===== src/rtl/bidsn_pkg.sv =====
// Shared types and codes for the N-bidder auction controller.
// Latency: n/a (declarations only).
// Backpressure: n/a.
package bidsn_pkg;

    // Host opcodes; encodings 9..15 are decoded as NoOperation.
    typedef enum logic [3:0] {
        NoOperation = 4'd0,
        Unlock      = 4'd1,
        Lock        = 4'd2,
        LoadBal     = 4'd3,
        SetMask     = 4'd4,
        SetTimer    = 4'd5,
        BidCharge   = 4'd6,
        RoundActive = 4'd7,
        RoundOver   = 4'd8
    } operation_t;

    typedef enum logic [1:0] {
        ST_UNLOCKED = 2'd0,
        ST_LOCKED   = 2'd1,
        ST_ACTIVE   = 2'd2,
        ST_SETTLE   = 2'd3
    } state_t;

    // Host error codes on err.
    localparam logic [2:0] ERR_NONE      = 3'b000;
    localparam logic [2:0] ERR_BADKEY    = 3'b001;
    localparam logic [2:0] ERR_LOCKED    = 3'b010;
    localparam logic [2:0] ERR_INROUND   = 3'b011;
    localparam logic [2:0] ERR_ZEROTIMER = 3'b100;
    localparam logic [2:0] ERR_NOROUND   = 3'b101;

    // Per-bidder result codes on bidErr.
    localparam logic [1:0] BID_OK       = 2'b00;
    localparam logic [1:0] BID_INACTIVE = 2'b01;
    localparam logic [1:0] BID_NOFUNDS  = 2'b10;
    localparam logic [1:0] BID_LOW      = 2'b11;

endpackage


===== src/rtl/bidsn_controller_if.sv =====
// Host op bus plus per-bidder bid/retract lanes and their registered results.
// Latency: n/a (wiring only).
// Backpressure: host must only issue ops while ready=1; bidder lanes have none.
interface bidsn_controller_if #(
    parameter int NUM_BIDDERS = 3,
    parameter int BID_W       = 16,
    parameter int DATA_W      = 32
);
    localparam int IDX_W = (NUM_BIDDERS > 1) ? $clog2(NUM_BIDDERS) : 1;

    logic                          C_start;
    logic [3:0]                    C_op;
    logic [IDX_W-1:0]              C_sel;
    logic [DATA_W-1:0]             C_data;
    logic [NUM_BIDDERS-1:0]        bid;
    logic [NUM_BIDDERS*BID_W-1:0]  bidAmt;
    logic [NUM_BIDDERS-1:0]        retract;

    logic [NUM_BIDDERS-1:0]        ack;
    logic [NUM_BIDDERS*2-1:0]      bidErr;
    logic [NUM_BIDDERS*DATA_W-1:0] balance;
    logic [NUM_BIDDERS-1:0]        win;
    logic                          ready;
    logic [2:0]                    err;
    logic                          roundOver;
    logic [DATA_W-1:0]             maxBid;

    modport master (
        output C_start, C_op, C_sel, C_data, bid, bidAmt, retract,
        input  ack, bidErr, balance, win, ready, err, roundOver, maxBid
    );

    modport slave (
        input  C_start, C_op, C_sel, C_data, bid, bidAmt, retract,
        output ack, bidErr, balance, win, ready, err, roundOver, maxBid
    );

endinterface


===== src/rtl/bidsn_arbiter.sv =====
// Picks the highest-amount candidate among valid bids, lowest index on ties.
// Latency: combinational.
// Backpressure: none.
module bidsn_arbiter #(
    parameter int NUM_BIDDERS = 3,
    parameter int BID_W       = 16,
    parameter int IDX_W       = 2
) (
    input  logic [NUM_BIDDERS-1:0]       cand_vld,
    input  logic [NUM_BIDDERS*BID_W-1:0] cand_amt,
    output logic [IDX_W-1:0]             sel_idx,
    output logic                         sel_vld
);

    logic [BID_W-1:0] best_amt;

    // Ascending scan with strict greater-than keeps the lowest index on ties.
    always_comb begin
        sel_idx  = '0;
        sel_vld  = 1'b0;
        best_amt = '0;
        for (int i = 0; i < NUM_BIDDERS; i++) begin
            if (cand_vld[i] && (!sel_vld || (cand_amt[i*BID_W +: BID_W] > best_amt))) begin
                sel_vld  = 1'b1;
                sel_idx  = IDX_W'(i);
                best_amt = cand_amt[i*BID_W +: BID_W];
            end
        end
    end

endmodule


===== src/rtl/bidsn_controller.sv =====
// Timed N-bidder auction: host ops, per-bidder bid/retract arbitration, settlement.
// Latency: every effect is registered and visible the cycle after sampling.
// Backpressure: ready drops only for the single settlement cycle; host ops then are dropped.
module bidsn_controller
    import bidsn_pkg::*;
#(
    parameter int NUM_BIDDERS = 3,
    parameter int BID_W       = 16,
    parameter int DATA_W      = 32,
    parameter int TIMER_W     = 16
) (
    input  logic           clk,
    input  logic           reset_n,
    bidsn_controller_if.slave bus
);

    localparam int IDX_W = (NUM_BIDDERS > 1) ? $clog2(NUM_BIDDERS) : 1;

    state_t                  state_q, state_nxt;
    logic [DATA_W-1:0]       key_q, charge_q, max_q, max_nxt;
    logic [NUM_BIDDERS-1:0]  mask_q;
    logic [TIMER_W-1:0]      tload_q, timer_q;
    logic [DATA_W-1:0]       bal_q   [NUM_BIDDERS];
    logic [DATA_W-1:0]       bal_nxt [NUM_BIDDERS];
    logic [BID_W-1:0]        amt_w   [NUM_BIDDERS];
    logic [IDX_W-1:0]        leader_q, leader_nxt;
    logic                    leader_vld_q, leader_vld_nxt, leader_drop;

    logic [NUM_BIDDERS-1:0]   ack_q, ack_nxt, win_q, win_nxt, bid_ok;
    logic [NUM_BIDDERS*2-1:0] bid_err_q, bid_err_nxt;
    logic                     ready_q, round_over_q;
    logic [2:0]               err_q, err_nxt;

    logic host_go, active;
    logic do_lock, do_load, do_mask, do_tload, do_charge, do_start, do_settle;
    logic [IDX_W-1:0] arb_idx;
    logic             arb_vld;

    assign host_go = bus.C_start && ready_q;
    assign active  = (state_q == ST_ACTIVE);

    for (genvar g = 0; g < NUM_BIDDERS; g++) begin : g_lane
        assign amt_w[g] = bus.bidAmt[g*BID_W +: BID_W];
        assign bus.balance[g*DATA_W +: DATA_W] = bal_q[g];
    end

    // Round-phase register.
    always_ff @(posedge clk or negedge reset_n) begin
        if (!reset_n) state_q <= ST_UNLOCKED;
        else          state_q <= state_nxt;
    end

    // Host op decode per phase, round-end detection and next phase.
    always_comb begin
        state_nxt = state_q;
        err_nxt   = ERR_NONE;
        do_lock   = 1'b0;
        do_load   = 1'b0;
        do_mask   = 1'b0;
        do_tload  = 1'b0;
        do_charge = 1'b0;
        do_start  = 1'b0;
        do_settle = 1'b0;
        case (state_q)
            ST_UNLOCKED: begin
                if (host_go) begin
                    case (bus.C_op)
                        Lock:        begin do_lock = 1'b1; state_nxt = ST_LOCKED; end
                        LoadBal:     do_load   = 1'b1;
                        SetMask:     do_mask   = 1'b1;
                        SetTimer:    do_tload  = 1'b1;
                        BidCharge:   do_charge = 1'b1;
                        RoundActive: begin
                            if (tload_q == '0) begin
                                err_nxt = ERR_ZEROTIMER;
                            end else begin
                                do_start  = 1'b1;
                                state_nxt = ST_ACTIVE;
                            end
                        end
                        RoundOver:   err_nxt = ERR_NOROUND;
                        default:     ;
                    endcase
                end
            end
            ST_LOCKED: begin
                if (host_go) begin
                    case (bus.C_op)
                        Unlock: begin
                            if (bus.C_data == key_q) state_nxt = ST_UNLOCKED;
                            else                     err_nxt   = ERR_BADKEY;
                        end
                        Lock, LoadBal, SetMask, SetTimer, BidCharge, RoundActive, RoundOver:
                            err_nxt = ERR_LOCKED;
                        default: ;
                    endcase
                end
            end
            ST_ACTIVE: begin
                if (host_go) begin
                    case (bus.C_op)
                        RoundOver: do_settle = 1'b1;
                        Unlock, Lock, LoadBal, SetMask, SetTimer, BidCharge, RoundActive:
                            err_nxt = ERR_INROUND;
                        default: ;
                    endcase
                end
                // Timer hits zero at the end of this cycle; one settlement even if host also ends it.
                if (timer_q == TIMER_W'(1)) do_settle = 1'b1;
                if (do_settle) state_nxt = ST_SETTLE;
            end
            ST_SETTLE: state_nxt = ST_UNLOCKED;
            default:   state_nxt = ST_UNLOCKED;
        endcase
    end

    // Classify each bidder's strobe against last cycle's maxBid and balances.
    always_comb begin
        ack_nxt     = '0;
        bid_ok      = '0;
        bid_err_nxt = '0;
        leader_drop = 1'b0;
        for (int i = 0; i < NUM_BIDDERS; i++) begin
            if (bus.retract[i]) begin
                if (!active) begin
                    bid_err_nxt[i*2 +: 2] = BID_INACTIVE;
                end else if (leader_vld_q && (leader_q == IDX_W'(i))) begin
                    ack_nxt[i]  = 1'b1;
                    leader_drop = 1'b1;
                end else begin
                    bid_err_nxt[i*2 +: 2] = BID_LOW;
                end
            end else if (bus.bid[i]) begin
                if (!active || !mask_q[i]) begin
                    bid_err_nxt[i*2 +: 2] = BID_INACTIVE;
                end else if (DATA_W'(amt_w[i]) <= max_q) begin
                    bid_err_nxt[i*2 +: 2] = BID_LOW;
                end else if ({1'b0, bal_q[i]} < ({1'b0, charge_q} + (DATA_W+1)'(amt_w[i]))) begin
                    bid_err_nxt[i*2 +: 2] = BID_NOFUNDS;
                end else begin
                    ack_nxt[i] = 1'b1;
                    bid_ok[i]  = 1'b1;
                end
            end
        end
    end

    bidsn_arbiter #(
        .NUM_BIDDERS (NUM_BIDDERS),
        .BID_W       (BID_W),
        .IDX_W       (IDX_W)
    ) u_arbiter (
        .cand_vld (bid_ok),
        .cand_amt (bus.bidAmt),
        .sel_idx  (arb_idx),
        .sel_vld  (arb_vld)
    );

    // Balances, leader and high bid after charges, host loads and settlement.
    always_comb begin
        for (int i = 0; i < NUM_BIDDERS; i++) begin
            bal_nxt[i] = bal_q[i];
            if (bid_ok[i]) bal_nxt[i] = bal_q[i] - charge_q;
            if (do_load && (bus.C_sel == IDX_W'(i))) bal_nxt[i] = bus.C_data;
        end
        max_nxt        = max_q;
        leader_nxt     = leader_q;
        leader_vld_nxt = leader_vld_q;
        win_nxt        = '0;
        if (do_start) begin
            max_nxt        = '0;
            leader_vld_nxt = 1'b0;
        end else if (arb_vld) begin
            leader_nxt     = arb_idx;
            leader_vld_nxt = 1'b1;
            for (int i = 0; i < NUM_BIDDERS; i++) begin
                if (arb_idx == IDX_W'(i)) max_nxt = DATA_W'(amt_w[i]);
            end
        end else if (leader_drop) begin
            leader_vld_nxt = 1'b0;
        end
        // Settlement sees bids made on the final cycle, so it uses the post-bid leader.
        if (do_settle && leader_vld_nxt) begin
            for (int i = 0; i < NUM_BIDDERS; i++) begin
                if (leader_nxt == IDX_W'(i)) begin
                    win_nxt[i] = 1'b1;
                    bal_nxt[i] = bal_nxt[i] - max_nxt;
                end
            end
        end
    end

    // Datapath and output registers.
    always_ff @(posedge clk or negedge reset_n) begin
        if (!reset_n) begin
            key_q        <= '0;
            charge_q     <= '0;
            mask_q       <= '1;
            tload_q      <= '0;
            timer_q      <= '0;
            max_q        <= '0;
            leader_q     <= '0;
            leader_vld_q <= 1'b0;
            for (int i = 0; i < NUM_BIDDERS; i++) bal_q[i] <= '0;
            ack_q        <= '0;
            bid_err_q    <= '0;
            win_q        <= '0;
            ready_q      <= 1'b1;
            err_q        <= ERR_NONE;
            round_over_q <= 1'b0;
        end else begin
            if (do_lock)   key_q    <= bus.C_data;
            if (do_charge) charge_q <= bus.C_data;
            if (do_mask)   mask_q   <= bus.C_data[NUM_BIDDERS-1:0];
            if (do_tload)  tload_q  <= bus.C_data[TIMER_W-1:0];
            if (do_start)     timer_q <= tload_q;
            else if (active)  timer_q <= timer_q - TIMER_W'(1);
            max_q        <= max_nxt;
            leader_q     <= leader_nxt;
            leader_vld_q <= leader_vld_nxt;
            for (int i = 0; i < NUM_BIDDERS; i++) bal_q[i] <= bal_nxt[i];
            ack_q        <= ack_nxt;
            bid_err_q    <= bid_err_nxt;
            win_q        <= win_nxt;
            ready_q      <= (state_nxt != ST_SETTLE);
            err_q        <= err_nxt;
            round_over_q <= do_settle;
        end
    end

    assign bus.ack       = ack_q;
    assign bus.bidErr    = bid_err_q;
    assign bus.win       = win_q;
    assign bus.ready     = ready_q;
    assign bus.err       = err_q;
    assign bus.roundOver = round_over_q;
    assign bus.maxBid    = max_q;

endmodule


===== src/flat_wrapper.sv =====
// flat-port wrapper written by rule: the top's interface ports become plain ports
module bidsn_controller_flat import bidsn_pkg::*;
#(
    parameter int NUM_BIDDERS = 3,
    parameter int BID_W       = 16,
    parameter int DATA_W      = 32,
    parameter int TIMER_W     = 16
)
  (clk, reset_n, bus_C_start, bus_C_op, bus_C_sel, bus_C_data, bus_bid, bus_bidAmt, bus_retract, bus_ack, bus_bidErr, bus_balance, bus_win, bus_ready, bus_err, bus_roundOver, bus_maxBid);
  bidsn_controller_if #(.NUM_BIDDERS(NUM_BIDDERS), .BID_W(BID_W), .DATA_W(DATA_W)) bus_i ();
  input  logic clk;
  input  logic reset_n;
  input wire logic [$bits(bus_i.C_start)-1:0] bus_C_start;
  input wire logic [$bits(bus_i.C_op)-1:0] bus_C_op;
  input wire logic [$bits(bus_i.C_sel)-1:0] bus_C_sel;
  input wire logic [$bits(bus_i.C_data)-1:0] bus_C_data;
  input wire logic [$bits(bus_i.bid)-1:0] bus_bid;
  input wire logic [$bits(bus_i.bidAmt)-1:0] bus_bidAmt;
  input wire logic [$bits(bus_i.retract)-1:0] bus_retract;
  output wire logic [$bits(bus_i.ack)-1:0] bus_ack;
  output wire logic [$bits(bus_i.bidErr)-1:0] bus_bidErr;
  output wire logic [$bits(bus_i.balance)-1:0] bus_balance;
  output wire logic [$bits(bus_i.win)-1:0] bus_win;
  output wire logic [$bits(bus_i.ready)-1:0] bus_ready;
  output wire logic [$bits(bus_i.err)-1:0] bus_err;
  output wire logic [$bits(bus_i.roundOver)-1:0] bus_roundOver;
  output wire logic [$bits(bus_i.maxBid)-1:0] bus_maxBid;
  assign bus_i.C_start = bus_C_start;
  assign bus_i.C_op = bus_C_op;
  assign bus_i.C_sel = bus_C_sel;
  assign bus_i.C_data = bus_C_data;
  assign bus_i.bid = bus_bid;
  assign bus_i.bidAmt = bus_bidAmt;
  assign bus_i.retract = bus_retract;
  assign bus_ack = bus_i.ack;
  assign bus_bidErr = bus_i.bidErr;
  assign bus_balance = bus_i.balance;
  assign bus_win = bus_i.win;
  assign bus_ready = bus_i.ready;
  assign bus_err = bus_i.err;
  assign bus_roundOver = bus_i.roundOver;
  assign bus_maxBid = bus_i.maxBid;
  bidsn_controller #(.NUM_BIDDERS(NUM_BIDDERS), .BID_W(BID_W), .DATA_W(DATA_W), .TIMER_W(TIMER_W)) u_core (.clk(clk), .reset_n(reset_n), .bus(bus_i));
endmodule

===== config.mk =====
export PLATFORM = asap7
export DESIGN_NAME = bidsn_controller_flat
export DESIGN_NICKNAME = d
export VERILOG_FILES = /design/src/rtl/bidsn_pkg.sv /design/src/rtl/bidsn_controller_if.sv /design/src/rtl/bidsn_arbiter.sv /design/src/rtl/bidsn_controller.sv /design/src/flat_wrapper.sv
export SDC_FILE = /design/constraint.sdc
export NUM_CORES = 1
export LEC_CHECK = 0
export BUFFER_PORTS_ARGS = -buffer_cell BUFx3_ASAP7_75t_R
export CORE_ASPECT_RATIO = 1.4
export CORE_MARGIN = 2
export CORE_UTILIZATION = 30
export CORNER = TC
export DETAILED_ROUTE_END_ITERATION = 8
export PLACE_DENSITY = 0.55
export SYNTH_ARGS = -nofsm -noshare
export SYNTH_HDL_FRONTEND = slang
export SYNTH_SLANG_ARGS = --single-unit

===== constraint.sdc =====
# times in ps, capacitances in fF
create_clock -name clk -period 3350 [get_ports clk]
set_input_delay 0 -clock clk [delete_from_list [all_inputs] [get_ports clk]]
set_output_delay 0 -clock clk [all_outputs]
set_load 1 [all_outputs]

==> flow_metrics.env, run 1 <==
export IMPL_track_usage=0.115
export IMPL_worstSetupStartpointType="flop"
export IMPL_seqCellArea_um2=94.4
export IMPL_grt_first_pass_wirelength_um=28900
export IMPL_synth_comb_area_leader="compound AO/OA/AOI/OAI gates"
export IMPL_place_gp_congestion=0.654
export IMPL_worstSetupPathType="flop to flop"
export IMPL_cts_max_path_buffers=3
export IMPL_tightest_slew_ps=347
export IMPL_cts_setup_buffers=0
export IMPL_hold_class="input pin to async pin"
export IMPL_finalNetCount=4977
export IMPL_finalCoreUtilization=0.332
export IMPL_syn2layout_area_growth_pct=9.81
export IMPL_synth_xor_area_frac=0.165
export IMPL_dp_cells=5108
export IMPL_routed_wirelength_um=21600
export IMPL_cp_max_fo=41
export IMPL_stdcell_area_um2=582
export IMPL_cpLargestDelayFamily="compound AO/OA/AOI/OAI gates"
export IMPL_place_area_um2=557
export IMPL_fmax_ghz=0.565
export IMPL_grt_max_degree=88
export IMPL_setup_slack_ps=1581
export IMPL_r2r_end="u_core.bus.balance[58]"
export IMPL_cp_required_ps=3429
export IMPL_ant_nets=0
export IMPL_synthesis_area_um2=530
export IMPL_maxSlewViolCount=41
export IMPL_status="complete, but fails checks"
export IMPL_die_w_um=39.5
export IMPL_row_count=183
export IMPL_cp_slowest_cell="DFFASRHQNx1"
export IMPL_worstPathArrival_ps=1848
export IMPL_antenna_cells=0
export IMPL_fin_crit_ps=1769
export IMPL_io_pins=240
export IMPL_reg2reg_slack_ps=1581
export IMPL_syn_inst=4401
export IMPL_yosysTopAreaCellShare=0.178
export IMPL_cts_made_buffers=18
export IMPL_tns_ps=0
export IMPL_core_area_um2=1750
export IMPL_synth_compound_area_frac=0.273
export IMPL_path_depth=36
export IMPL_critPathBufInv=3
export IMPL_leakage_uw=0.533
export IMPL_dr_total_vias=47200
export IMPL_multi_input_area_um2=395
export IMPL_r2r_start="u_core.charge_q[12]"
export IMPL_htree_levels=1
export IMPL_synth_seq_cells=249
export IMPL_ys_types=54
export IMPL_root_buffer="BUFx16f"
export IMPL_cts_tree="built"
export IMPL_dr_pass1_iters=5
export IMPL_cpPeakStageDelay_ps=130
export IMPL_rr_worst_depth=36
export IMPL_ys_top_cells_by_area="DFFASRHQNx1 18%, XNOR2x2 15%, AO21x1 7.4%"
export IMPL_setup_worst_path_end_class="flop"
export IMPL_final_hold_violation_count=0
export IMPL_cts_clk_slew_worst_paths_ps=18
export IMPL_syn_area_per_cell_um2=0.120
export IMPL_first_iter_violations=1152
export IMPL_wl_per_cell_um=4.05
export IMPL_rsz0062_at_grt="false"
export IMPL_ys_seq_area_frac=0.178
export IMPL_yosys_warnings=1
export IMPL_instances_no_fill=5337
export IMPL_ys_flop_type="DFFASRHQNx1"
export IMPL_dpl_hpwl_um=17100
export IMPL_drc=0
export IMPL_violations="slew limit"
export IMPL_power_density_nw_per_um2=686
export IMPL_clk_latency_ps=89
export IMPL_fp_dieH_um=53.7
export IMPL_synth_top_area_cell="DFFASRHQNx1"
export IMPL_ir_drop_uv=405
export IMPL_place_port_buffers=239
export IMPL_via_per_inst=8.84
export IMPL_grt_overflow=0
export IMPL_finClkSkew_ps=12.0
export IMPL_num_fill_cells=8534
export IMPL_grt_pass1_vias=39000
export IMPL_relSlewSlack=-0.0857
export IMPL_drive_above_1_share=0.419
export IMPL_synth_simple_area_share=0.244
export IMPL_start_util=0.303
export IMPL_cap_violations=0
export IMPL_place_ws_ps=1634
export IMPL_finalSetupViolCount=0
export IMPL_ys_async_sr_fraction=1.00
export IMPL_synth_fa_ha_area_frac=0.0623
export IMPL_fin_crit_sh=0.528
export IMPL_cts_sinks=249
export IMPL_postCtsHoldBufs=197
export IMPL_die_area_um2=2120
cells by family (layout without fill, tap and decap cells):
logic type | Yosys count | count (layout)
simple gates | 1413 | 1413
fa+ha+maj | 243 | 243
other cells | 1 | 249
compound gates | 1233 | 1233
flops | 249 | 249
buf+inv | 717 | 947
xor+xnor | 545 | 545
per-layer routing:
metal  wire length (um)  global-route usage
M5                 1040              0.0357
M6                    3                   0
M7                    0                   0
M2                 7040               0.234
M4                 2420              0.0334
M3                11100               0.253
Yosys cell counts, drive strengths merged, types with 162 or more instances:
| library cell | count |
|---|---|
| AND2 | 289 |
| AND3 | 226 |
| AO21 | 446 |
| BUF | 273 |
| DFFASRHQN | 249 |
| INV | 444 |
| MAJ | 228 |
| NAND2 | 277 |
| NOR2 | 186 |
| OA21 | 162 |
| OR3 | 175 |
| XNOR2 | 493 |
how the worst max path moves through the flow:
stage / from / end / slack [ps]
2_1_floorplan: u_core.charge_q[0] / u_core.bus.balance[20] / 1947
3_3_place_gp: u_core.charge_q[12] / u_core.bus.balance[58] / 1649
3_5_place_dp: u_core.charge_q[12] / u_core.bus.balance[58] / 1634
4_1_cts: u_core.charge_q[12] / u_core.bus.balance[58] / 1630
5_1_grt: u_core.charge_q[12] / u_core.bus.balance[58] / 1555
6_report: u_core.charge_q[12] / u_core.bus.balance[58] / 1581
sequential cells by signal, indices dropped and copies added, names as in the netlist:
name and flops:
u_core.bus.balance 96, u_core.leader_vld_q 1, u_core.state_q 2, u_core.tload_q 16, u_core.bus.roundOver 1, u_core.leader_q 2
u_core.mask_q 3, u_core.key_q 32, u_core.bus.ack 3, u_core.charge_q 32, u_core.timer_q 16, u_core.bus.win 3
u_core.bus.err 3, u_core.bus.ready 1, u_core.bus.bidErr 6, u_core.bus.maxBid 32
worst min-delay path: cells and delay by family:
kind                   cells  cell delay, ps
buffers and inverters      6             121
power by group:
| part | switching [uW] | leakage [uW] | internal (uW) |
|---|---|---|---|
| Combinational | 105 | 0.473 | 104 |
| Sequential | 13.4 | 0.0453 | 78.4 |
| Clock | 40.6 | 0.0148 | 56.8 |
final cells by class:
class / count / share of cell area
clock inverter: 11 / 0.00341
inverter: 444 / 0.0339
tap: 458 / 0.0230
clock buffer: 21 / 0.0139
multi-input combinational: 3434 / 0.679
timing repair buffer: 471 / 0.0663
tie: 249 / 0.0187
sequential: 249 / 0.162
cell usage in the layout, fill, tap and decap left out, types with 70 or more instances in the layout:
| master | synthesis | layout |
|---|---|---|
| TIEHIx1 | 1 | 249 |
| AO221x1 | 70 | 70 |
| XNOR2x2 | 479 | 479 |
| AO21x1 | 446 | 446 |
| AND2x2 | 289 | 289 |
| OA211x2 | 106 | 106 |
| BUFx2 | 246 | 196 |
| AO22x1 | 71 | 71 |
| INVx1 | 428 | 428 |
| DFFASRHQNx1 | 249 | 249 |
| MAJx2 | 228 | 228 |
| OA21x2 | 162 | 162 |
| NOR2x1 | 184 | 184 |
| OR2x2 | 78 | 78 |
| NAND2x1 | 269 | 269 |
| OAI21x1 | 72 | 72 |
| AND3x1 | 225 | 225 |
| BUFx3 | 19 | 272 |
| OR3x1 | 175 | 175 |
| AOI21x1 | 78 | 78 |
per-stage QoR:
stage                     hold WS (ps)  total power [uW]
after global placement            18.9               294
after floorplan                  -26.7               262
after global routing              8.16               409
after CTS                        0.164               397
after detailed placement          18.4               294
final                             7.40               399
No activity file was read; power rests on OpenSTA's default activity.
==> run 2: changes to the inputs <==
- PLACE_DENSITY: 0.55 -> 0.57
- clock period: 3350 -> 1416 ps (I/O delays scaled with it)
==> run 2 against run 1 <==
Against the previous run:
- cell area is 1.7% higher
- worst hold slack worse by 6.8 ps
- utilization is 0.57 points higher
- critical path depth is 5 higher
- the run now ends clean
- register-to-register slack worse by 1600 ps
- sequential power is 130% higher
==> flow_metrics.env, run 2 (synthesis results as in run 1) <==
export IMPL_dp_cells=5199
export IMPL_instances_no_fill=5444
export IMPL_io_pins=240
export IMPL_cts_made_buffers=18
export IMPL_final_common_cell="XNOR2x2"
export IMPL_pwr_share_clk=0.245
export IMPL_tightest_slew_ps=279
export IMPL_htree_levels=1
export IMPL_num_fill_cells=8695
export IMPL_first_iter_violations=1161
export IMPL_cp_slowest_cell="DFFASRHQNx1"
export IMPL_core_area_um2=1750
export IMPL_track_usage=0.114
export IMPL_worstSetupStartpointType="flop"
export IMPL_cp_max_fo=15
export IMPL_cpPeakStageDelay_ps=66
export IMPL_root_buffer="BUFx16f"
export IMPL_drc=0
export IMPL_rsz0062_at_grt="false"
export IMPL_die_area_um2=2120
export IMPL_power_uw=954
export IMPL_leakage_uw=0.554
export IMPL_dr_total_vias=47700
export IMPL_relSlewSlack=0.129
export IMPL_via_per_inst=8.76
export IMPL_seqCellArea_um2=94.4
export IMPL_cp_startpoint="u_core.charge_q[0]"
export IMPL_start_util=0.303
export IMPL_r2r_start="u_core.charge_q[0]"
export IMPL_setup_worst_path_end_class="flop"
export IMPL_largest_register_ffs=96
export IMPL_finalNetCount=5084
export IMPL_cts_sinks=249
export IMPL_dr_pass1_iters=6
export IMPL_status="complete, no violations"
export IMPL_routed_wirelength_um=21400
export IMPL_row_count=183
export IMPL_hold_class="input pin to async pin"
export IMPL_cts_max_path_buffers=3
export IMPL_maxSlewViolCount=0
export IMPL_power_density_nw_per_um2=1610
export IMPL_cpLargestDelayFamily="compound AO/OA/AOI/OAI gates"
export IMPL_fmax_ghz=0.713
export IMPL_grt_overflow=0
export IMPL_worstSetupPathType="flop to flop"
export IMPL_cap_violations=0
export IMPL_ant_nets=0
export IMPL_fin_crit_sh=0.991
export IMPL_drive_above_1_share=0.433
export IMPL_place_gp_congestion=0.676
export IMPL_finClkSkew_ps=15.9
export IMPL_multi_input_area_um2=395
export IMPL_stdcell_area_um2=592
export IMPL_p_sw_uw=376
export IMPL_cts_tree="built"
export IMPL_final_hold_violation_count=0
export IMPL_fin_crit_ps=1403
export IMPL_fp_dieH_um=53.7
export IMPL_place_area_um2=565
export IMPL_cp_required_ps=1489
export IMPL_pwr_share_seq=0.218
export IMPL_layout_common_cells="479 x XNOR2x2, 443 x AO21x1, 426 x INVx1"
export IMPL_wl_per_cell_um=3.93
export IMPL_tns_ps=0
export IMPL_worstPathArrival_ps=1476
export IMPL_intPower_uw=577
export IMPL_grt_max_degree=81
export IMPL_syn2layout_area_growth_pct=11.7
export IMPL_antenna_cells=0
export IMPL_clk_latency_ps=90
export IMPL_die_w_um=39.5
export IMPL_cts_clk_slew_worst_paths_ps=17
export IMPL_grt_pass1_vias=39700
export IMPL_place_port_buffers=239
export IMPL_critPathBufInv=6
export IMPL_finalSetupViolCount=0
export IMPL_switching_share=0.394
export IMPL_grt_first_pass_wirelength_um=28700
export IMPL_p_comb_frac=0.537
export IMPL_ir_drop_uv=1080
export IMPL_dpl_hpwl_um=17200
run 2: cell type report:
| cell class | instances | area share |
|---|---|---|
| Clock buffer | 21 | 0.0141 |
| Timing Repair Buffer | 577 | 0.0818 |
| Clock inverter | 11 | 0.00281 |
| Inverter | 444 | 0.0334 |
| Tie cell | 249 | 0.0184 |
| Sequential cell | 249 | 0.160 |
| Multi-Input combinational cell | 3435 | 0.667 |
| Tap cell | 458 | 0.0226 |
run 2: power groups by stage:
stage	Sequential (uW)	Combinational (uW)	Clock [uW]
global placement	212	488	0
global route	209	527	241
CTS	209	503	234
finish	208	512	234
detailed placement	212	488	0
floorplan	203	416	0
run 2: worst register-to-register path: cells and delay by family, from the launching register on:
kind	cells	stage delay (ps)
and+or+nand+nor	10	391
adders and majority gates	4	127
xor gates and xnor gates	2	60
DFF	1	66
AOI/OAI and AO/OA	19	606
buffers and inverters	6	148
run 2: final timing paths:
check,endpoint,slack (ps),cells past startpoint
max in group asynchronous,u_core.mask_q[0],1241,6
worst min register to register,u_core.timer_q[10],62,1
worst max register to register,u_core.bus.balance[58],13,41
min in group clk,u_core.bus.err[0],6,6
worst min-delay path,u_core.bus.balance[17],0.6,5
worst max-delay path,u_core.bus.balance[58],13,41
run 2: layer usage:
metal / up-vias / track usage / wire (um)
M1: 16200 / - / -
M2: 27200 / 0.228 / 6820
M3: 3726 / 0.249 / 10800
M4: 461 / 0.0392 / 2610
M5: 18 / 0.0333 / 993
M6: 14 / 0.000949 / 21
M7: - / 0.00455 / 97
run 2: what timing repair did:
item | in CTS | in global routing
setup buffers | 0 | 14
endpoints found under the setup margin | 0 | 37
hold endpoints to repair | 212 | 0
hold buffers | 197 | 0
run 2: per-stage QoR:
| step | hold slack (ps) | worst slack [ps] | utilization |
|---|---|---|---|
| 6_report | 0.635 | 12.9 | 0.338 |
| 5_1_grt | 2.74 | 1.79 | 0.338 |
| 4_1_cts | 0.648 | 1.54 | 0.337 |
| 3_5_place_dp | 22.8 | 9.50 | 0.323 |
| 3_3_place_gp | 20.0 | 12.3 | 0.323 |
| 2_1_floorplan | -26.7 | 12.7 | - |
